### config.mk
export PLATFORM = ihp-sg13g2
export DESIGN_NAME = lane_permute_engine
export DESIGN_NICKNAME = d
export VERILOG_FILES = /design/src/rtl/lane_permute_pkg.sv /design/src/rtl/lane_permute_map.sv /design/src/rtl/lane_permute_engine.sv
export SDC_FILE = /design/constraint.sdc
export NUM_CORES = 1
export LEC_CHECK = 0
export ABC_AREA = 1
export BUFFER_PORTS_ARGS = -buffer_cell sg13g2_buf_2
export CAP_MARGIN = 40
export CORE_MARGIN = 24
export CORE_UTILIZATION = 54
export DETAILED_ROUTE_END_ITERATION = 7
export PLACE_DENSITY = 0.79
export SLEW_MARGIN = 20
export SYNTH_ARGS = -nofsm -noshare
export SYNTH_HDL_FRONTEND = slang
export SYNTH_SLANG_ARGS = --single-unit
### constraint.sdc
create_clock -name clk -period 1.1 [get_ports clk]
set_input_delay 0.165 -clock clk [delete_from_list [all_inputs] [get_ports clk]]
set_output_delay 0.165 -clock clk [all_outputs]
set_load 0.05 [all_outputs]
### src/rtl/lane_permute_pkg.sv
// Shared definitions for the lane permutation engine and its map block.
// Holds grid constants, the FSM state encoding and the lane routing function.
// Pure declarations: no latency, no flow control.
package lane_permute_pkg;

  localparam int GRID  = 5;
  localparam int LANES = GRID * GRID;

  typedef enum logic [1:0] {
    IDLE = 2'd0,
    RUN  = 2'd1,
    DONE = 2'd2
  } fsm_e;

  // Flat index of the lane that lane (a,b) lands on under the forward map.
  function automatic int dest_idx(input int a, input int b);
    return ((3 * a + 2 * b + 2) % GRID) * GRID + a;
  endfunction

endpackage

### src/rtl/lane_permute_map.sv
// One application of the pi-style lane permutation (forward or inverse).
// Latency: purely combinational.
// Backpressure: none; pure wiring plus a 2:1 select.
module lane_permute_map
  import lane_permute_pkg::*;
#(
  parameter int W = 1
) (
  input  logic [LANES*W-1:0] state_in,
  input  logic               mode,
  output logic [LANES*W-1:0] state_out
);

  logic [LANES*W-1:0] fwd;
  logic [LANES*W-1:0] inv;

  // Forward scatters lane (a,b) to its destination; inverse gathers from it.
  // The map is a bijection, so each half drives every lane exactly once.
  for (genvar a = 0; a < GRID; a++) begin : g_row
    for (genvar b = 0; b < GRID; b++) begin : g_col
      localparam int SRC = a * GRID + b;
      localparam int DST = dest_idx(a, b);
      assign fwd[DST*W +: W] = state_in[SRC*W +: W];
      assign inv[SRC*W +: W] = state_in[DST*W +: W];
    end
  end

  assign state_out = mode ? inv : fwd;

endmodule

### src/rtl/lane_permute_engine.sv
// Multi-round lane permutation engine: loads a 25-lane state, permutes it R times.
// Latency: R+1 cycles from accept to out_valid (1 cycle when R=0).
// Backpressure: result held in DONE until out_ready; no new job accepted until drained.
module lane_permute_engine
  import lane_permute_pkg::*;
#(
  parameter int W          = 1,
  parameter int MAX_ROUNDS = 24,
  parameter int RW         = $clog2(MAX_ROUNDS + 1)
) (
  input  logic                clk,
  input  logic                rst,
  input  logic                in_valid,
  output logic                in_ready,
  input  logic [LANES*W-1:0]  in_data,
  input  logic [RW-1:0]       in_rounds,
  input  logic                in_mode,
  output logic                out_valid,
  input  logic                out_ready,
  output logic [LANES*W-1:0]  out_data,
  output logic                busy
);

  localparam logic [RW-1:0] MAX_R = RW'(MAX_ROUNDS);

  fsm_e               fsm_q, fsm_d;
  logic [LANES*W-1:0] state_q, state_d;
  logic [RW-1:0]      cnt_q, cnt_d;
  logic               mode_q, mode_d;

  logic               accept;
  logic [RW-1:0]      rounds_clamped;
  logic [LANES*W-1:0] mapped;

  assign accept         = in_valid && in_ready;
  assign rounds_clamped = (in_rounds > MAX_R) ? MAX_R : in_rounds;

  lane_permute_map #(.W(W)) u_map (
    .state_in  (state_q),
    .mode      (mode_q),
    .state_out (mapped)
  );

  // Next-state logic: load on accept, permute once per RUN cycle, drain in DONE.
  always_comb begin
    fsm_d   = fsm_q;
    state_d = state_q;
    cnt_d   = cnt_q;
    mode_d  = mode_q;
    case (fsm_q)
      IDLE: begin
        if (accept) begin
          state_d = in_data;
          cnt_d   = rounds_clamped;
          mode_d  = in_mode;
          fsm_d   = (rounds_clamped == '0) ? DONE : RUN;
        end
      end
      RUN: begin
        state_d = mapped;
        cnt_d   = cnt_q - RW'(1);
        if (cnt_q == RW'(1)) begin
          fsm_d = DONE;
        end
      end
      DONE: begin
        if (out_ready) begin
          fsm_d = IDLE;
        end
      end
      default: fsm_d = IDLE;
    endcase
  end

  // State registers with synchronous reset; reset discards any in-flight job.
  always_ff @(posedge clk) begin
    if (rst) begin
      fsm_q   <= IDLE;
      state_q <= '0;
      cnt_q   <= '0;
      mode_q  <= 1'b0;
    end else begin
      fsm_q   <= fsm_d;
      state_q <= state_d;
      cnt_q   <= cnt_d;
      mode_q  <= mode_d;
    end
  end

  assign in_ready  = (fsm_q == IDLE);
  assign out_valid = (fsm_q == DONE);
  assign busy      = (fsm_q != IDLE);
  assign out_data  = state_q;

endmodule

==> metrics.yaml, run 1 <==
grt_max_degree: 9
power.density_nw_per_um2: 924
cts_setup_buffers: 0
h-tree-depth: 3
dr.pass1.iters: 4
synth_cell_types: 23
ioPinCount: 63
hold_viol_final: 0
synth_area_um2: 3730
drc: 0
core.rowCount: 21
ant_nets: 0
grt_pass1_wl_um: 12900
area_growth_pct: 26.7
avgSynthCellArea_um2: 13.6
grt_overflow: 0
post_cts_resized: 0
clk_pin_slew_ns: 0.04
dpl.hpwl_um: 6790
clock_sinks: 33
cp-start-kind: "flip-flop"
antenna_found_initial: 0
holdPathEnd: "cnt_q[4]$_SDFFE_PP0P_"
rsz0062_at_grt: "no"
drive_gt1_frac: 0.236
grt_pass1_vias: 2156
routabilityCongestion: 0.508
max_freq_mhz: 990
setup_viol: 0
cts_buffers: 9
n_antenna_cell: 0
clock_latency_ns: 0.22
initial_core_util: 0.566
setup_tns_ns: 0
design_area_um2: 4730
drv_fanout: 0
min_path_cells: 2
ys_seq_elements: 33
status: "completed"
layout_commonest_cell: "a21oi_1"
synth_cells: 274
endpoint_kind: "flip-flop"
max_cap_violations: 0
arrival_ns: 1.11
slew_headroom: 0.930
routedWlPerCell_um: 21.1
r2r_end: "out_data[9]$_SDFFE_PP0P_"
r2r_slack_ns: 0.09
placed_area_um2: 4560
rr_startpoint: "fsm_q[0]$_SDFFE_PP0P_"
min_from: "rst"
die_w_um: 131
critPathKind: "flip-flop to flip-flop"
drv_slew: 0
nets: 424
tap_cells: 0
hp-class: "input port to flip-flop"
period_needed_ns: 1.01
layout_common_cells: "79 x a21oi_1, 69 x buf_2, 66 x nand2_1"
hold_buffers: 0
r2r_cells: 7
wirelength_um: 8310
die-area_um2: 17200
coreArea_um2: 6590
power.leakage_nw: 142
cts_tree: "built"
vias: 2101
grt.total_usage: 0.0660
seq_area_frac_synth: 0.433
period_share: 0.919
cp-startpoint: "fsm_q[0]$_SDFFE_PP0P_"
cts_buffer_depth: 2
ir_drop_v: 0.00867
path_max_fanout: 8
fin_skew_ns: 0.00512
vias_per_cell: 5.33
cp.required_ns: 1.19
worst_pin_slew_ns: 0.174
clk_root_buffer_cell: "buf_4"
yosys_warnings: 1
io_buffer_count: 62
die_y_um: 131
drt_iter0_drc: 120
[through the flow]
stage / cells / setup WS (ns) / hold WS, ns / utilization / power, mW
6_report: 394 / 0.0896 / 0.111 / 0.718 / 4.37
4_1_cts: 394 / 0.0758 / 0.0975 / 0.717 / 4.39
3_3_place_gp: 378 / 0.128 / 0.295 / 0.691 / 3.74
3_5_place_dp: 378 / 0.0974 / 0.296 / 0.691 / 3.77
5_1_grt: 394 / 0.00423 / 0.0952 / 0.718 / 4.63
2_1_floorplan: 306 / 0.0394 / 0.218 / - / 3.32
[cells by family after synthesis]
group,after synthesis,synth area share
AO/OA/AOI/OAI,113,0.275
other,1,0.00194
flip-flops,33,0.433
buffers and inverters,31,0.0909
AND/OR/NAND/NOR,96,0.199
[flip-flops by register name, summed over array words and instances, names as in the netlist]
name,count
fsm_q,2
out_data,25
cnt_q,5
mode_q,1
[critical path: stages, from the launching register on]
cell,delay (ns)
dfrbpq_1,0.23
o21ai_1,0.13
buf_4,0.16
inv_8,0.04
buf_4,0.09
buf_2,0.10
o21ai_1,0.09
a21oi_1,0.05
[cell usage after synthesis]
| cell | number | area (µm²) |
|---|---|---|
| a21oi_1 | 79 | 717 |
| nand2_1 | 66 | 479 |
| dfrbpq_1 | 33 | 1620 |
| o21ai_1 | 32 | 290 |
| nor2_1 | 13 | 94.3 |
| inv_1 | 9 | 49.0 |
| buf_4 | 8 | 116 |
| nand3_1 | 7 | 63.5 |
| buf_2 | 5 | 45.4 |
| buf_8 | 3 | 70.8 |
| nor2b_1 | 3 | 27.2 |
| a22oi_1 | 2 | 21.7 |
| buf_1 | 2 | 14.5 |
| inv_2 | 2 | 14.5 |
| nor2_2 | 2 | 21.8 |
| and2_1 | 1 | 9.07 |
| inv_4 | 1 | 10.9 |
| inv_8 | 1 | 18.1 |
| nand2_2 | 1 | 10.9 |
| nand2b_1 | 1 | 9.07 |
| nand2b_2 | 1 | 14.5 |
| nand3b_1 | 1 | 12.7 |
| tiehi | 1 | 7.26 |
[cell type report]
class                      count  area [µm²]
fill                         331        1860
inverter                      13        94.3
multi-input combinational    209        1770
clock buffer                   9         131
tie                           33         240
sequential                    33        1620
clock inverter                 7        38.1
timing repair buffer          90         840
[per-layer routing]
layer,global-route usage,vias up,routed length [µm]
Metal1,-,1158,-
Metal2,0.167,892,4480
Metal3,0.104,51,3590
Metal4,0,0,240
Metal5,0,-,0
[how the worst max path moves through the flow]
stage                                     end  slack, ns  depth (start not counted)
detailed placement   out_data[4]$_SDFFE_PP0P_        0.1                          7
global route         out_data[9]$_SDFFE_PP0P_      0.004                          7
CTS                  out_data[9]$_SDFFE_PP0P_       0.08                          7
global placement    out_data[19]$_SDFFE_PP0P_       0.13                          7
finish               out_data[9]$_SDFFE_PP0P_       0.09                          7
floorplan           out_data[12]$_SDFFE_PP0P_       0.04                          5
[power breakdown]
part	total (mW)	internal (mW)	switching, mW
logic	1.59	0.541	1.05
clock network	0.611	0.318	0.293
registers	2.17	1.99	0.185
total	4.37	2.84	1.52
Power figures use the tool's default switching activity.
==> run 2, diff against run 1 <==
- CORE_UTILIZATION: 54 -> 55
- SYNTH_HIERARCHICAL: not set -> 1
==> metrics.yaml, run 2 <==
slowest_stage: "dfrbpq_1"  # unchanged
avgSynthCellArea_um2: 14.0  # was 13.6 µm²
die_w_um: 134  # was 131 µm
drt_iter0_drc: 69  # was 120
cp_common_cell: "a21oi_1"
tap_cells: 0  # unchanged
fin_skew_ns: 0.00807  # was 0.00512 ns
synth_area_um2: 4080  # was 3730 µm²
die_y_um: 134  # was 131 µm
max_cap_violations: 0  # unchanged
seq_area_frac_synth: 0.396  # was 0.433
slowest_delay_ns: 0.23  # about the same
layout_commonest_cell: "buf_2"  # was a21oi_1
cts_tree: "built"  # unchanged
core.rowCount: 22  # was 21
status: "completed"  # unchanged
yosys.cell_count.top_type: "a21oi_1"  # unchanged
cts_buffer_depth: 2  # unchanged
total_power_mw: 3.54  # was 4.37 mW
rsz0062_at_grt: "no"  # unchanged
synth_top_flop_cell: "dfrbpq_1"  # unchanged
worst_pin_slew_ns: 0.246  # was 0.174 ns
cts_buffers: 9  # unchanged
hold_buffers: 0  # unchanged
min_path_cells: 2  # unchanged
synth_top_cell_by_area: "dfrbpq_1"  # unchanged
grt_pass1_vias: 2199  # was 2,156
routabilityCongestion: 0.533  # was 0.508
area_growth_pct: 23.2  # was 26.7%
endpoint_kind: "flip-flop"  # unchanged
dr.pass1.iters: 4  # unchanged
path_max_fanout: 8  # unchanged
synth_top_area_frac: 0.396  # was 0.433
dpl.hpwl_um: 7000  # was 6790 µm
placed_area_um2: 4820  # was 4560 µm²
design_area_um2: 5030  # was 4730 µm²
routedWlPerCell_um: 20.7  # was 21.1 µm
drv_slew: 0  # unchanged
power.leakage_nw: 155  # was 142 nW
grt.total_usage: 0.0670  # was 0.0660
synthMuxAreaShare: 0  # unchanged
yosys.area_share.xor_xnor: 0  # unchanged
ys_top_cells_by_area: "dfrbpq_1 40%, a21oi_1 14%, nand2_2 11%, nand2_1 8.0%, o21ai_1 6.9%"  # was dfrbpq_1 43%, a21oi_1 19%, nand2_1 13%, o21ai_1 7.8%, buf_4 3.1%
drc: 0  # unchanged
hp-class: "input port to flip-flop"  # unchanged
coreArea_um2: 7150  # was 6590 µm²
layout_common_cells: "72 x buf_2, 62 x a21oi_1, 45 x nand2_1"  # was 79 x a21oi_1, 69 x buf_2, 66 x nand2_1
vias_per_cell: 5.25  # was 5.33
drv_fanout: 0  # unchanged
clock_sinks: 33  # unchanged
period_needed_ns: 1.01  # about the same
grt_max_degree: 9  # unchanged
synth_cells: 292  # was 274
h-tree-depth: 3  # unchanged
cp-start-kind: "flip-flop"  # unchanged
drive_gt1_frac: 0.315  # was 0.236
critPathKind: "flip-flop to flip-flop"  # unchanged
max_freq_mhz: 986  # was 990 MHz
hold_viol_final: 0  # unchanged
io_buffer_count: 62  # unchanged
n_antenna_cell: 0  # unchanged
ys_seq_elements: 33  # unchanged
synth_compound_area_frac: 0.212  # was 0.275
yosys.area_share.simple: 0.282  # was 0.199
arrival_ns: 1.12  # was 1.11 ns
grt_pass1_wl_um: 13500  # was 12,900 µm
grt_overflow: 0  # unchanged
setup_viol: 0  # unchanged
initial_core_util: 0.571  # was 0.566
setup_tns_ns: 0  # unchanged
clk_pin_slew_ns: 0.05  # was 0.04 ns
slew_headroom: 0.902  # was 0.930
cp.required_ns: 1.20  # was 1.19 ns
crit_chain: "inv_2, nor2_2, buf_1, buf_2, nor2b_1, a21oi_1, a21oi_1"  # was o21ai_1, buf_4, inv_8, buf_4, buf_2, o21ai_1, a21oi_1
nets: 446  # was 424
clk_root_buffer_cell: "buf_4"  # unchanged
wirelength_um: 8610  # was 8310 µm
vias: 2186  # was 2,101
power.density_nw_per_um2: 704  # was 924 nW/µm²
die-area_um2: 18000  # was 17,200 µm²
yosys_warnings: 4  # was 1
synth_comb_area_leader: "simple AND/OR/NAND/NOR gates"  # was compound AO/OA/AOI/OAI gates
largest_reg_flops: 25  # unchanged
ioPinCount: 63  # unchanged
period_share: 0.922  # was 0.919
ir_drop_v: 0.00696  # was 0.00867 V
clock_latency_ns: 0.22  # about the same
ant_nets: 0  # unchanged
synth_cell_types: 21  # was 23
synth_common_cells: "63 x a21oi_1, 45 x nand2_1, 40 x nand2_2, 33 x dfrbpq_1, 31 x o21ai_1"  # was 79 x a21oi_1, 66 x nand2_1, 33 x dfrbpq_1, 32 x o21ai_1, 13 x nor2_1
r2r_cells: 7  # unchanged
antenna_found_initial: 0  # unchanged
[run 2: cell families after synthesis]
| kind of cell | Yosys count |
|---|---|
| DFF | 33 |
| buffers and inverters | 34 |
| other | 1 |
| AOI/OAI and AO/OA | 95 |
| and+or+nand+nor | 129 |
[run 2: layout make-up]
class | instances | area, µm²
clock inverter | 7 | 38.1
fill | 387 | 2120
sequential | 33 | 1620
inverter | 14 | 109
tie | 33 | 240
multi-input combinational | 224 | 2030
clock buffer | 9 | 131
timing repair buffer | 96 | 865
[run 2: path summary, 6_finish.rpt]
check             slack, ns                        end                  start
setup reg to reg       0.09  out_data[21]$_SDFFE_PP0P_  fsm_q[0]$_SDFFE_PP0P_
hold reg to reg        0.32      cnt_q[2]$_SDFFE_PP0P_  cnt_q[2]$_SDFFE_PP0P_
hold / removal          0.1      fsm_q[0]$_SDFFE_PP0P_                    rst
setup / recovery       0.09  out_data[21]$_SDFFE_PP0P_  fsm_q[0]$_SDFFE_PP0P_
[run 2: critical path, delay by kind of cell, from the launching register on]
family,cells,cell delay [ns]
and+or+nand+nor,2,0.18
DFF,1,0.23
buffers and inverters,3,0.34
AOI/OAI and AO/OA,2,0.15
[run 2: layer usage]
metal | GRT usage | share of wire | up-vias | wire, µm
Metal2 | 0.171 | 0.54 | 959 | 4640
Metal1 | - | - | 1197 | -
Metal5 | 0 | 0 | - | 0
Metal3 | 0.104 | 0.44 | 30 | 3790
Metal4 | 0 | 0.021 | 0 | 182
[run 2: repair_timing]
action | 4_1_cts | 5_1_grt
setup buffers | 0 | 2
gates resized for setup | 0 | 7
endpoints found under the setup margin | 0 | 19
[run 2: metrics by stage]
| step | utilization | hold WS [ns] | setup slack, ns | instances |
|---|---|---|---|---|
| floorplan | - | 0.218 | 0.00612 | 324 |
| global placement | 0.675 | 0.312 | 0.0982 | 398 |
| global route | 0.704 | 0.0814 | 0.00668 | 416 |
| CTS | 0.698 | 0.0871 | 0.0340 | 414 |
| finish | 0.704 | 0.0982 | 0.0863 | 416 |
| detailed placement | 0.675 | 0.313 | 0.0534 | 398 |
[run 2: power breakdown]
| group | internal (mW) | switching, mW |
|---|---|---|
| Sequential | 1.82 | 0.119 |
| Clock | 0.319 | 0.310 |
| Combinational | 0.347 | 0.627 |
==> run 3, diff against run 2 <==
==> constraint.sdc (replaced) <==
create_clock -name clk -period 1.1 [get_ports clk]
set_input_delay 0.165 -clock clk [delete_from_list [all_inputs] [get_ports clk]]
set_output_delay 0.165 -clock clk [all_outputs]
set_load 0.1 [all_outputs]
==> metrics.yaml, run 3 (synthesis results as in run 2) <==
status: "completed"  # unchanged
grt_pass1_wl_um: 12800  # was 13,500 µm
rsz0062_at_grt: "no"  # unchanged
dpl.hpwl_um: 6690  # was 7000 µm
max_freq_mhz: 1010  # was 986 MHz
fin_ws_ns: 0.107  # was 0.0863 ns
r2r_cells: 8  # was 7
drc: 0  # unchanged
n_antenna_cell: 0  # unchanged
antenna_found_initial: 0  # unchanged
cp_common_cell: "nand2_1"  # was a21oi_1
wl_metal2_um: 4430  # was 4640 µm
cp.depth: 8  # was 7
cp_top_family: "simple AND/OR/NAND/NOR gates"  # was buffers and inverters
grt_overflow: 0  # unchanged
route.metal4.wl_um: 98  # was 182 µm
metal3_length_um: 3580  # was 3790 µm
slew_headroom: 0.880  # was 0.902
initial_core_util: 0.571  # unchanged
dr.pass1.iters: 4  # unchanged
hold_viol_final: 0  # unchanged
clock_sinks: 33  # unchanged
slowest_stage: "dfrbpq_2"  # was dfrbpq_1
clk_pin_slew_ns: 0.04  # was 0.05 ns
cp.buffers_inverters: 3  # unchanged
fin_util: 0.712  # was 0.704
worst_pin_slew_ns: 0.300  # was 0.246 ns
nets: 449  # was 446
cts_setup_buffers: 0  # unchanged
core.rowCount: 22  # unchanged
period_needed_ns: 0.993  # was 1.01 ns
ant_nets: 0  # unchanged
power.density_nw_per_um2: 743  # was 704 nW/µm²
cts_buffers: 9  # unchanged
cp-start-kind: "flip-flop"  # unchanged
cp.required_ns: 1.20  # about the same
period_share: 0.902  # was 0.922
grt.total_usage: 0.0634  # was 0.0670
critPathKind: "flip-flop to flip-flop"  # unchanged
clock_latency_ns: 0.22  # about the same
vias: 2122  # was 2,186
routedWlPerCell_um: 19.3  # was 20.7 µm
grt_max_degree: 9  # unchanged
wirelength_um: 8100  # was 8610 µm
post_cts_resized: 0  # unchanged
place_inst: 403  # was 398
hp-class: "input port to flip-flop"  # unchanged
min_path_cells: 2  # unchanged
clk_root_buffer_cell: "buf_4"  # unchanged
ir_drop_v: 0.00577  # was 0.00696 V
stdcell_count: 419  # was 416
ioPinCount: 63  # unchanged
slowest_delay_ns: 0.21  # was 0.23 ns
drive_gt1_frac: 0.317  # was 0.315
h-tree-depth: 3  # unchanged
die-area_um2: 18000  # unchanged
vias_per_cell: 5.06  # was 5.25
cts_buffer_depth: 2  # unchanged
drt_iter0_drc: 88  # was 69
largest_reg_flops: 25  # unchanged
place_ws_ns: 0.118  # was 0.0534 ns
coreArea_um2: 7150  # unchanged
routabilityCongestion: 0.529  # was 0.533
crit_chain: "inv_2, nor2_2, buf_8, buf_1, nor2b_1, nand2_1, nand2_1, a21oi_1"  # was inv_2, nor2_2, buf_1, buf_2, nor2b_1, a21oi_1, a21oi_1
arrival_ns: 1.09  # was 1.12 ns
cts_tree: "built"  # unchanged
power.leakage_nw: 156  # was 155 nW
setup_viol: 0  # unchanged
die_y_um: 134  # unchanged
path_max_fanout: 8  # unchanged
grt_pass1_vias: 2143  # was 2,199
endpoint_kind: "flip-flop"  # unchanged
max_cap_violations: 0  # unchanged
layout_common_cells: "70 x buf_2, 63 x a21oi_1, 45 x nand2_1"  # was 72 x buf_2, 62 x a21oi_1, 45 x nand2_1
io_buffer_count: 62  # unchanged
tap_cells: 0  # unchanged
drv_slew: 0  # unchanged
hold_buffers: 0  # unchanged
die_w_um: 134  # unchanged
layout_commonest_cell: "buf_2"  # unchanged
fin_skew_ns: 0.00547  # was 0.00807 ns
area_growth_pct: 24.6  # was 23.2%
drv_fanout: 0  # unchanged
## run 3: cell type report
type / instances / area, µm²
repair buffers: 99 / 918
fillers: 376 / 2060
inverters: 14 / 114
multi-input cells: 224 / 2030
tie cells: 33 / 240
clock buffers: 9 / 131
flip-flops and latches: 33 / 1620
clock inverters: 7 / 38.1
## run 3: worst paths after layout
kind / end / slack [ns] / start
hold reg to reg: cnt_q[2]$_SDFFE_PP0P_ / 0.31 / cnt_q[2]$_SDFFE_PP0P_
setup / recovery: cnt_q[4]$_SDFFE_PP0P_ / 0.11 / fsm_q[0]$_SDFFE_PP0P_
setup reg to reg: cnt_q[4]$_SDFFE_PP0P_ / 0.11 / fsm_q[0]$_SDFFE_PP0P_
hold / removal: fsm_q[0]$_SDFFE_PP0P_ / 0.11 / rst
## run 3: per-layer routing
layer,part of all wire,track usage
Metal2,0.55,0.158
Metal5,0,0
Metal3,0.44,0.102
Metal4,0.012,0
## run 3: power by group
part / internal, mW / switching, mW
Clock: 0.318 / 0.302
Combinational: 0.367 / 0.857
Sequential: 1.82 / 0.117
## run 3: metrics by stage
stage               total power, mW  hold WS, ns  cell area, µm²  setup TNS [ns]
floorplan                      2.92        0.218            4330          -0.212
global placement               3.17        0.300            4920               0
detailed placement             3.19        0.302            4920               0
CTS                            3.81        0.101            5090               0
global route                   3.98       0.0962            5090               0
finish                         3.78        0.109            5090               0
